### src/rtl/branch_resolve_unit.sv
// branch_resolve_unit
// Records every speculative prediction issued by the front end in an
// in-order queue. Each entry is checked against the actual outcome from
// execute. On a mispredict the unit flushes wrong-path work, redirects
// fetch to the correct PC and holds the front end for RECOVER_CYCLES.
// It also produces the link-register writeback for BL.
//
// Ports:
//   clk_i, reset_n_i           clock, synchronous active-low reset
//   pred_*_i / pred_ready_o    prediction enqueue handshake and payload
//   res_*_i                    resolution of the oldest outstanding branch
//   redirect_v_o/redirect_pc_o one-cycle redirect pulse and correct fetch PC
//   flush_o                    one-cycle flush of wrong-path work
//   stall_fe_o                 front end must not fetch (recovery window)
//   link_wr_v_o/link_addr_o    one-cycle BL link writeback and return address
//   count_o                    outstanding entries
//   res_err_o                  one-cycle pulse: resolution with empty queue
//
// State table:
//   state   | meaning
//   NORMAL  | accepting predictions, resolving in order
//   RECOVER | post-redirect hold, front end stalled, queue empty
module branch_resolve_unit #(
  parameter int DEPTH          = 4,
  parameter int ADDR_WIDTH     = 16,
  parameter int RECOVER_CYCLES = 2
) (
  input  logic                       clk_i,
  input  logic                       reset_n_i,
  input  logic                       pred_v_i,
  output logic                       pred_ready_o,
  input  logic                       pred_taken_i,
  input  logic                       pred_link_i,
  input  logic                       pred_ex_i,
  input  logic [ADDR_WIDTH-1:0]      pred_target_pc_i,
  input  logic [ADDR_WIDTH-1:0]      pred_fallthru_pc_i,
  input  logic                       res_v_i,
  input  logic                       res_taken_i,
  input  logic [ADDR_WIDTH-1:0]      res_target_i,
  output logic                       redirect_v_o,
  output logic [ADDR_WIDTH-1:0]      redirect_pc_o,
  output logic                       flush_o,
  output logic                       stall_fe_o,
  output logic                       link_wr_v_o,
  output logic [ADDR_WIDTH-1:0]      link_addr_o,
  output logic [$clog2(DEPTH):0]     count_o,
  output logic                       res_err_o
);

  localparam int PW  = $clog2(DEPTH);
  localparam int CW  = PW + 1;
  localparam int RCW = $clog2(RECOVER_CYCLES + 1);

  typedef enum logic {S_NORMAL, S_RECOVER} state_e;

  typedef struct packed {
    logic                  taken;
    logic                  link;
    logic                  ex;
    logic [ADDR_WIDTH-1:0] target;
    logic [ADDR_WIDTH-1:0] fallthru;
  } entry_t;

  entry_t                fifo_q [DEPTH];
  logic [PW-1:0]         head_q, head_d, tail_q, tail_d;
  logic [CW-1:0]         count_q, count_d;
  logic [RCW-1:0]        rec_cnt_q, rec_cnt_d;
  state_e                state_q, state_d;

  logic                  redirect_q, redirect_d, flush_q, flush_d;
  logic                  stall_q, stall_d, link_v_q, link_v_d, err_q, err_d;
  logic [ADDR_WIDTH-1:0] redirect_pc_q, redirect_pc_d, link_addr_q, link_addr_d;

  entry_t head_e;
  logic   res_ok, mispredict, push, pop;

  assign head_e = fifo_q[head_q];
  assign res_ok = res_v_i && (count_q != '0);

  // BX has no static target knowledge, so its target is always checked.
  assign mispredict = res_ok &&
                      ((res_taken_i != head_e.taken) ||
                       (((res_taken_i && head_e.taken) || head_e.ex) &&
                        (res_target_i != head_e.target)));

  assign pred_ready_o = (state_q == S_NORMAL) && (count_q < CW'(DEPTH));
  assign push = pred_v_i && pred_ready_o && !mispredict;
  assign pop  = res_ok && !mispredict;

  // Next-state
  always_comb begin
    state_d   = state_q;
    rec_cnt_d = rec_cnt_q;
    case (state_q)
      S_NORMAL: begin
        if (mispredict) begin
          state_d   = S_RECOVER;
          rec_cnt_d = RCW'(RECOVER_CYCLES - 1);
        end
      end
      S_RECOVER: begin
        if (rec_cnt_q == '0) state_d = S_NORMAL;
        else                 rec_cnt_d = rec_cnt_q - 1'b1;
      end
      default: state_d = S_NORMAL;
    endcase
  end

  // Queue bookkeeping and registered outputs
  always_comb begin
    head_d        = head_q;
    tail_d        = tail_q;
    count_d       = count_q;
    redirect_d    = 1'b0;
    flush_d       = 1'b0;
    link_v_d      = 1'b0;
    err_d         = res_v_i && (count_q == '0);
    redirect_pc_d = redirect_pc_q;
    link_addr_d   = link_addr_q;
    stall_d       = (state_d == S_RECOVER);

    if (res_ok && head_e.link) begin
      link_v_d    = 1'b1;
      link_addr_d = head_e.fallthru;
    end

    if (mispredict) begin
      redirect_d    = 1'b1;
      flush_d       = 1'b1;
      redirect_pc_d = res_taken_i ? res_target_i : head_e.fallthru;
      head_d        = '0;
      tail_d        = '0;
      count_d       = '0;
    end else begin
      if (push) tail_d = tail_q + 1'b1;
      if (pop)  head_d = head_q + 1'b1;
      count_d = count_q + CW'(push) - CW'(pop);
    end
  end

  always_ff @(posedge clk_i) begin
    if (!reset_n_i) begin
      state_q       <= S_NORMAL;
      rec_cnt_q     <= '0;
      head_q        <= '0;
      tail_q        <= '0;
      count_q       <= '0;
      redirect_q    <= 1'b0;
      flush_q       <= 1'b0;
      stall_q       <= 1'b0;
      link_v_q      <= 1'b0;
      err_q         <= 1'b0;
      redirect_pc_q <= '0;
      link_addr_q   <= '0;
    end else begin
      state_q       <= state_d;
      rec_cnt_q     <= rec_cnt_d;
      head_q        <= head_d;
      tail_q        <= tail_d;
      count_q       <= count_d;
      redirect_q    <= redirect_d;
      flush_q       <= flush_d;
      stall_q       <= stall_d;
      link_v_q      <= link_v_d;
      err_q         <= err_d;
      redirect_pc_q <= redirect_pc_d;
      link_addr_q   <= link_addr_d;
    end
  end

  // Payload storage needs no reset; validity is tracked by the pointers.
  always_ff @(posedge clk_i) begin
    if (push) begin
      fifo_q[tail_q] <= '{taken:    pred_taken_i,
                          link:     pred_link_i,
                          ex:       pred_ex_i,
                          target:   pred_target_pc_i,
                          fallthru: pred_fallthru_pc_i};
    end
  end

  assign redirect_v_o  = redirect_q;
  assign redirect_pc_o = redirect_pc_q;
  assign flush_o       = flush_q;
  assign stall_fe_o    = stall_q;
  assign link_wr_v_o   = link_v_q;
  assign link_addr_o   = link_addr_q;
  assign count_o       = count_q;
  assign res_err_o     = err_q;

endmodule

### config.mk
export PLATFORM = asap7
export DESIGN_NAME = branch_resolve_unit
export DESIGN_NICKNAME = d
export VERILOG_FILES = /design/src/rtl/branch_resolve_unit.sv
export SDC_FILE = /design/constraint.sdc
export NUM_CORES = 1
export LEC_CHECK = 0
export ABC_AREA = 1
export CAP_MARGIN = 0
export CORE_AREA = 0.5 0.5 21.1 21.3
export CORNER = TC
export CTS_CLUSTER_DIAMETER = 10
export DETAILED_ROUTE_END_ITERATION = 8
export DIE_AREA = 0 0 21.6 21.8
export DONT_BUFFER_PORTS = 1
export PLACE_DENSITY_LB_ADDON = 0.05
export SKIP_LAST_GASP = 1
export SLEW_MARGIN = 20
export SYNTH_ARGS = -nofsm -noshare
export SYNTH_HDL_FRONTEND = slang
export SYNTH_SLANG_ARGS = --single-unit
export TNS_END_PERCENT = 1
### constraint.sdc
# times in ps, capacitances in fF
create_clock -name clk_i -period 520 [get_ports clk_i]
set_clock_uncertainty 15 [all_clocks]
set_input_delay 78 -clock clk_i [delete_from_list [all_inputs] [get_ports clk_i]]
set_output_delay 78 -clock clk_i [all_outputs]
set_load 3 [all_outputs]
# --- Yosys cells after proc, flatten, opt, wreduce, memory -nomap -nowiden ---
# Memory sizes are Yosys's and may differ from the RTL's. A register that Yosys moved wholly into a read port is not among the register bits.
# Index checks and enable logic that the tools add are counted.
word_totals:
  reg_bits: 45
  mem_bits_rw: 140
  output_inout_bits: 41
  word_cells: 53
  memories: 1
mem_list:
  columns: ["memory", "depth", "word_bits", "read_ports", "rd_clocked_by_memory_dff", "write_ports", "line_no", "text"]
  rows:
  - ["fifo_q", 4, 35, 1, 1, 1, "64", "entry_t fifo_q [DEPTH];"]
classes:
  add_sub_neg: 5
  magnitude_cmp: 1
  n_eq_ne: 4
  muxes: 12
  bitwise: 2
  n_reduce_logical: 18
ops:
  columns: ["op", "n"]
  rows:
  - ["2-to-1 mux 16 bit", 1]
  - ["inequality test 16 bit", 1]
  - ["logical AND 1 bit", 10]
  - ["2-to-1 mux 2 bit", 4]
  - ["2-to-1 mux 1 bit", 5]
  - ["adder 2 x 1 -> 2 bit, second input constant", 2]
  - ["inequality test 2 bit, second input constant", 2]
  - ["case mux 2 bit (2 select lines)", 1]
  - ["adder 3 x 1 -> 3 bit", 1]
  - ["logical NOT 3 bit", 1]
  - ["less-than comparator 3 bit, second input constant", 1]
  - ["nonzero test 3 bit", 1]
  - ["subtractor 3 x 1 -> 3 bit", 1]
  - ["logical NOT 2 bit", 1]
  - ["logical OR 1 bit", 2]
  - ["inverter 1 bit", 2]
  - ["case mux 1 bit (2 select lines)", 1]
  - ["AND reduction 2 bit", 1]
  - ["OR reduction 2 bit", 1]
  - ["subtractor 2 x 1 -> 2 bit, second input constant", 1]
  - ["logical NOT 1 bit", 1]
  - ["inequality test 1 bit", 1]

# --- Longest topological paths before layout ---
# Gate-level depths: netlist (run 1).
depth:
  ltp_word: 9
  mapped_depth: 18
  depth_no_buf: 17

# --- Least setup slack after synthesis (run 1) ---
# Ideal clock, no wire load.
synth_timing:
  path_kind: "reg-to-reg"
  start: "reg with a tool-made name"
  end: "reg count_q[2] (netlist: count_o[2])"
  setup_time_ps: 20.3
  t_arrival_ps: 378.4
  t_required_ps: 484.7
  slack_ps: 106.2
  path_stages_with_launch: 19
  n_path_buf: 2
  period_less_slack_ps: 413.8
  cell_sequence: "DFFHQNx1 BUFx3 INVx4 BUFx3 OAI21x1 NOR2x1 OAI21x1 NAND2x1 NAND2x1 NOR2x1 NAND2x1 OAI21x1 NAND3x1 OAI21x1 AND2x2 INVx1 FAx1 AO21x1 AND3x1"
synth_rtl:
  columns: ["element", "line_no", "text"]
  rows:
  - ["end signal, assigned", "160", "count_q <= count_d;"]
  - ["end, declared", "66", "logic [CW-1:0] count_q, count_d;"]

==> impl_metrics.tcl, run 1 <==
set metrics [dict create \
    cts_buffers 17 \
    drcViolationCount 0 \
    power_leakage_nw 147 \
    reg2reg_to "fifo_q[0][29]" \
    synth_area_um2 155 \
    core_area_um2 421 \
    grt_use_total_pct 9.86 \
    p_sw_mw 0.984 \
    start_util_pct 36.8 \
    min_from "pred_target_pc_i[3]" \
    yosysUniqueCellTypes 25 \
    synth-main-ff-cell "DFFHQNx1" \
    critical_path_arrival_ps 609 \
    grt_pass1_vias 9303 \
    setup_viol 21 \
    wl_m2_um 1610 \
    reg2regPathDepth 17 \
    yosysTopAreaCellShare_pct 35.1 \
    num_vias 10100 \
    synth_area_per_cell_um2 0.130 \
    period_minus_slack_ps 540 \
    p_int_mw 1.38 \
    synth-seq-cells 187 \
    postLayoutCellArea_um2 170 \
    dr.pass1.iters 3 \
    fin_ws_ps -20.0 \
    grt_remaining_overflow 0 \
    hold_path_depth 3 \
    seq_power_share_pct 40.1 \
    synthTopCellsByArea "DFFHQNx1 35%, OAI21x1 17%, NAND3x1 15%, AO21x1 6.3%, NAND2x1 4.7%" \
    fmax_ghz 1.85 \
    yosysSeqAreaShare_pct 35.1 \
    final_core_util_pct 40.5 \
    min_to "fifo_q[0][19]" \
    synthArstFlopShare_pct 0 \
    nets 1317 \
    die_w_um 21.6 \
    drt-initial-drc-count 174 \
    vias_per_cell 7.07 \
    routed.top_layer "M5" \
    hp-class "input port to flop" \
    grt_pass1_wl_um 5520 \
    r2r_setup_slack_ps -20 \
    hold_slack_ps 8.58 \
    violations "negative setup slack" \
    finalHoldViolCount 0 \
    yosysWarnings 1 \
    ant_nets 0 \
    post-route-period-util_pct 104 \
    switching_share_pct 41.6 \
    syn_inst 1192 \
    num_rows 76 \
    placedInstanceArea_um2 155 \
    portBuffers 0 \
    crit_fanout 55 \
    drt-total-wl_um 3680 \
    max_cap_viol_count 0 \
    end_kind "flop" \
    slew_headroom_pct 34.3 \
    drive_gt1_share_pct 21.4 \
    gp_congestion 0.534 \
    layout.filler_cells 2144 \
    instances_no_fill 1425 \
    worstSetupPathType "flop to flop" \
    dp_slack_ps 31.9 \
    root_buffer "BUFx4" \
    cts_sinks 187 \
    dp_cells 1269 \
    die_area_um2 471 \
    clock_latency_ps 93 \
    boundaryPins 97 \
    status "complete, but fails checks" \
    required_ps 589 \
    start_kind "flop" \
    place_hpwl_um 2540 \
    grt_max_degree 56 \
    wl_m4_um 226 \
    ctsHtreeMaxLevel 4 \
    maxSlewViolCount 0 \
    antenna_cells 0 \
    pwr-share-clk_pct 15.4 \
    powerDensity_nw_per_um2 13900 \
    cts_tree "built" \
    synth_nets 1249 \
    max-vdd-ir-drop_mv 4.01 \
    clockBufferDepth 2 \
    power.share.combinational_pct 44.6 \
    worstMarginPinSlew_ps 210 \
    clk_pin_slew_ps 18 \
    die_h_um 21.8 \
    syn_to_final_growth_pct 9.85 \
    wire_per_inst_um 2.58 \
    m3_length_um 1750 \
    yosysTopAreaCell "DFFHQNx1" \
]
[critical path: stages (launching register included)]
cell	delay [ps]
DFFHQNx3	74
BUFx10	39
BUFx6f	36
OAI21x1	13
NOR2x1	16
OAI21x1	15
NAND2x1	12
NAND2x1	14
NOR2x1	13
NAND2x1	15
OAI21x1	22
NAND2x2	18
AOI21x1	14
BUFx6f	23
BUFx24	33
NAND3x1	39
BUFx2	27
OAI21x1	10
[sequential cells by signal, summed over array words and instances, names as in the netlist, named ones only]
signal         count
link_addr_o       16
tail_q             2
head_q             2
link_wr_v_o        1
count_o            3
rec_cnt_q          2
res_err_o          1
stall_fe_o         1
flush_o            1
fifo_q           140
redirect_pc_o     16
[final cells by class]
cell class	instances	area, um2	share of cell area (%)
Inverter	133	5.90	3.46
Sequential cell	187	54.6	32.0
Clock buffer	24	4.59	2.69
Multi-Input combinational cell	749	84.6	49.7
Timing Repair Buffer	172	15.2	8.94
Tap cell	152	4.43	2.60
Clock inverter	8	1.06	0.625
[cells in the final DEF (no fill, tap or decap), types with 2 or more instances in the layout]
cell	synthesis	final
AND2x2	25	25
NAND2x2	1	2
INVx1	131	131
AOI21x1	54	54
BUFx24	0	2
INVx5	0	2
AND3x1	5	5
AND2x4	3	3
BUFx4f	12	2
OAI21x1	225	225
BUFx3	25	27
BUFx10	0	20
AO21x1	111	111
NOR2x1	65	65
OA21x2	3	3
XNOR2x2	2	2
OR2x2	28	28
DFFHQNx1	187	185
INVx6	0	4
NAND3x1	141	141
BUFx2	81	121
NAND2x1	83	82
INVx4	2	2
BUFx6f	3	23
[routing by layer]
| metal | GRT usage [%] | vias to the layer above |
|---|---|---|
| M1 | - | 4006 |
| M2 | 23.5 | 5650 |
| M3 | 18.9 | 330 |
| M4 | 3.43 | 83 |
| M5 | 2.51 | 0 |
| M6 | 0 | 0 |
| M7 | 0 | - |
[synth_stat cells (5+ instances only)]
master	count
OAI21x1	225
DFFHQNx1	187
NAND3x1	141
INVx1	131
AO21x1	111
NAND2x1	83
BUFx2	81
NOR2x1	65
AOI21x1	54
OR2x2	28
AND2x2	25
BUFx3	25
BUFx4f	12
AND3x1	5
[worst max-delay path by stage]
stage	slack, ps	endpoint	startpoint
2_1_floorplan	106	count_o[2]	flop
3_3_place_gp	30	fifo_q[1][28]	flop
3_5_place_dp	32	fifo_q[0][9]	flop
4_1_cts	17	fifo_q[0][29]	flop
5_1_grt	-28	fifo_q[0][29]	flop
6_report	-20	fifo_q[0][29]	flop
[kinds of logic after synthesis]
kind of cell | share of synthesized area (%)
compound gates | 27.4
xor+xnor | 0.310
fa+ha+maj | 0.132
buf+inv | 10.3
flops | 35.1
simple gates | 26.6
[power by group through the flow]
stage / logic, mW / registers [mW] / clock network, mW
2_1_floorplan: 0.910 / 0.946 / 0
5_1_grt: 1.12 / 0.963 / 0.387
6_report: 1.06 / 0.948 / 0.364
3_3_place_gp: 1.02 / 0.970 / 0
4_1_cts: 1.05 / 0.951 / 0.372
3_5_place_dp: 1.02 / 0.970 / 0
[per-stage QoR]
step | power, mW | TNS [ps]
finish | 2.37 | -142
global route | 2.47 | -319
CTS | 2.38 | 0
detailed placement | 1.99 | 0
global placement | 1.99 | 0
floorplan | 1.86 | 0
[what timing repair did]
item                                    CTS  global route
gates resized for setup                   0             3
endpoints found under the setup margin    0           135
setup buffers                             0             5
hold buffers                            105            14
endpoints found under the hold margin   159            45
No activity file was read; power rests on OpenSTA's default activity.
==> run 2: changes to the inputs <==
- CORE_AREA: 0.5 0.5 21.1 21.3 -> 1 1 21.6 21.8
- DIE_AREA: 0 0 21.6 21.8 -> 0 0 22.6 22.8
==> run 2 against run 1 <==
The flow now finishes without violations. Register-to-register slack gained 42 ps. Highest routed layer unchanged. Largest cell class unchanged. Combinational power down 4%. Routed wire length up 0.14%. Critical path type unchanged. Critical path depth is the same. Worst hold slack better by 0.94 ps. Die area increased by 9.4%. Final cell count shrank 0.42%. Flip-flop and latch count unchanged.
==> impl_metrics.tcl, run 2 (same netlist as run 1, synthesis figures left out) <==
set metrics [dict create \
    p_sw_mw 0.986 \
    seq_power_share_pct 40.2 \
    die_area_um2 515 \
    start_kind "flop" \
    reg2reg_to "fifo_q[0][19]" \
    start_util_pct 36.7 \
    postLayoutCellArea_um2 170 \
    grt_use_total_pct 9.00 \
    num_rows 76 \
    nets 1311 \
    worstPathCellList "BUFx4f -> NAND2x1 -> INVx1 -> NOR2x1 -> OAI21x1 -> NAND2x1 -> NAND2x1 -> NOR2x1 -> NAND2x1 -> OAI21x1 -> NAND2x2 -> AOI21x1 -> BUFx6f -> BUFx3 -> NAND3x1 -> BUFx2 -> OAI21x1" \
    pwr-share-clk_pct 16.4 \
    grt_pass1_vias 9348 \
    post-route-period-util_pct 95.8 \
    drive_gt1_share_pct 20.9 \
    layout_common_cells "225 x OAI21x1, 185 x DFFHQNx1, 141 x NAND3x1" \
    end_kind "flop" \
    finalHoldViolCount 0 \
    hold_path_depth 3 \
    grt_max_degree 51 \
    crit_top_cell "NAND2x1" \
    grt_remaining_overflow 0 \
    largest-register "fifo_q" \
    worstMarginPinSlew_ps 204 \
    clock_latency_ps 94 \
    grt_pass1_wl_um 5610 \
    min_to "fifo_q[0][10]" \
    placedInstanceArea_um2 154 \
    max-vdd-ir-drop_mv 4.96 \
    max_cap_viol_count 0 \
    critical_path_arrival_ps 557 \
    antenna_cells 0 \
    cts_sinks 187 \
    final_common_cell "OAI21x1" \
    portBuffers 0 \
    slew_headroom_pct 36.3 \
    die_w_um 22.6 \
    hold_slack_ps 9.52 \
    crit_fanout 25 \
    worstSetupPathType "flop to flop" \
    fmax_ghz 2.01 \
    cts_tree "built" \
    period_minus_slack_ps 498 \
    status "complete, no violations" \
    root_buffer "BUFx4" \
    syn_to_final_growth_pct 9.35 \
    min_from "pred_fallthru_pc_i[10]" \
    hp-class "input port to flop" \
    core_area_um2 422 \
    rsz0062_at_grt "no" \
    p_int_mw 1.37 \
    power.share.combinational_pct 43.4 \
    dr.pass1.iters 4 \
    place_hpwl_um 2530 \
    clk_pin_slew_ps 18 \
    vias_per_cell 6.99 \
    critPathSlowestCell "DFFHQNx3" \
    ant_nets 0 \
    final.setup.tns_ps 0 \
    r2r_setup_slack_ps 22 \
    crit_path_max_incr_delay_ps 87 \
    required_ps 579 \
    switching_share_pct 41.8 \
    num_vias 9925 \
    drt-initial-drc-count 108 \
    powerDensity_nw_per_um2 13900 \
    gp_congestion 0.540 \
    drcViolationCount 0 \
    boundaryPins 97 \
    cts_buffers 17 \
    power_leakage_nw 145 \
    setup_viol 0 \
    maxSlewViolCount 0 \
    ctsHtreeMaxLevel 4 \
    die_h_um 22.8 \
    clockBufferDepth 2 \
    largest_reg_flops 140 \
    wire_per_inst_um 2.59 \
    drt-total-wl_um 3680 \
    reg2regPathDepth 17 \
    layout.filler_cells 2183 \
]
run 2: cell types whose count changed in the layout (fill, tap and decap cells not counted), moves of 2 or more:
cell and delta:
BUFx2 +4, BUFx12f +2, BUFx6f -11, BUFx3 -2
BUFx10 +2
run 2: repair_timing:
| item | 4_1_cts | 5_1_grt |
|---|---|---|
| endpoints found under the setup margin | 0 | 61 |
| resized for setup | 0 | 6 |
| endpoints found under the hold margin | 159 | 50 |
| hold buffers | 110 | 15 |
| setup buffers | 0 | 3 |
run 2: worst max-delay path by stage:
| stage | cells past startpoint | end | slack, ps |
|---|---|---|---|
| floorplan | 18 | count_o[2] | 106 |
| global placement | 16 | fifo_q[3][6] | 31 |
| detailed placement | 16 | fifo_q[3][16] | 27 |
| CTS | 17 | fifo_q[0][19] | 9 |
| global route | 17 | fifo_q[2][16] | 0.4 |
| finish | 17 | fifo_q[0][19] | 22 |
run 2: metrics by stage:
stage	util [%]	power, mW	instances	setup WS [ps]
global route	40.2	2.46	1419	0.401
global placement	36.4	1.96	1259	31.3
detailed placement	36.4	1.96	1259	26.7
CTS	39.8	2.37	1401	8.69
floorplan	-	1.86	1192	106
finish	40.2	2.36	1419	21.7
run 2: critical path, delay by kind of cell, from the launching register on:
| family | cells | cell delay, ps |
|---|---|---|
| buffers and inverters | 5 | 159 |
| AOI/OAI and AO/OA | 4 | 74 |
| and+or+nand+nor | 8 | 133 |
| DFF | 1 | 87 |
run 2: final cells by class:
cell class | instances | area [um2] | area share (%)
multi-input cells | 749 | 84.6 | 49.8
clock buffers | 23 | 4.83 | 2.84
clock inverters | 9 | 1.44 | 0.851
flip-flops and latches | 187 | 54.6 | 32.2
repair buffers | 166 | 13.9 | 8.19
well taps | 152 | 4.43 | 2.61
inverters | 133 | 5.92 | 3.49
run 2: layer usage:
metal,share of wire (%),global-route usage (%),wire length (um)
M2,43,20.8,1600
M3,49,18.0,1820
M4,4.5,2.83,167
M5,2.6,2.33,95
M6,0,0,0
M7,0,0,0
run 2: power by group through the flow:
stage	clock [mW]	combinational [mW]	sequential [mW]
after floorplan	0	0.910	0.946
final	0.387	1.02	0.949
after global placement	0	0.989	0.969
after global routing	0.409	1.09	0.963
after detailed placement	0	0.991	0.971
after CTS	0.394	1.03	0.951
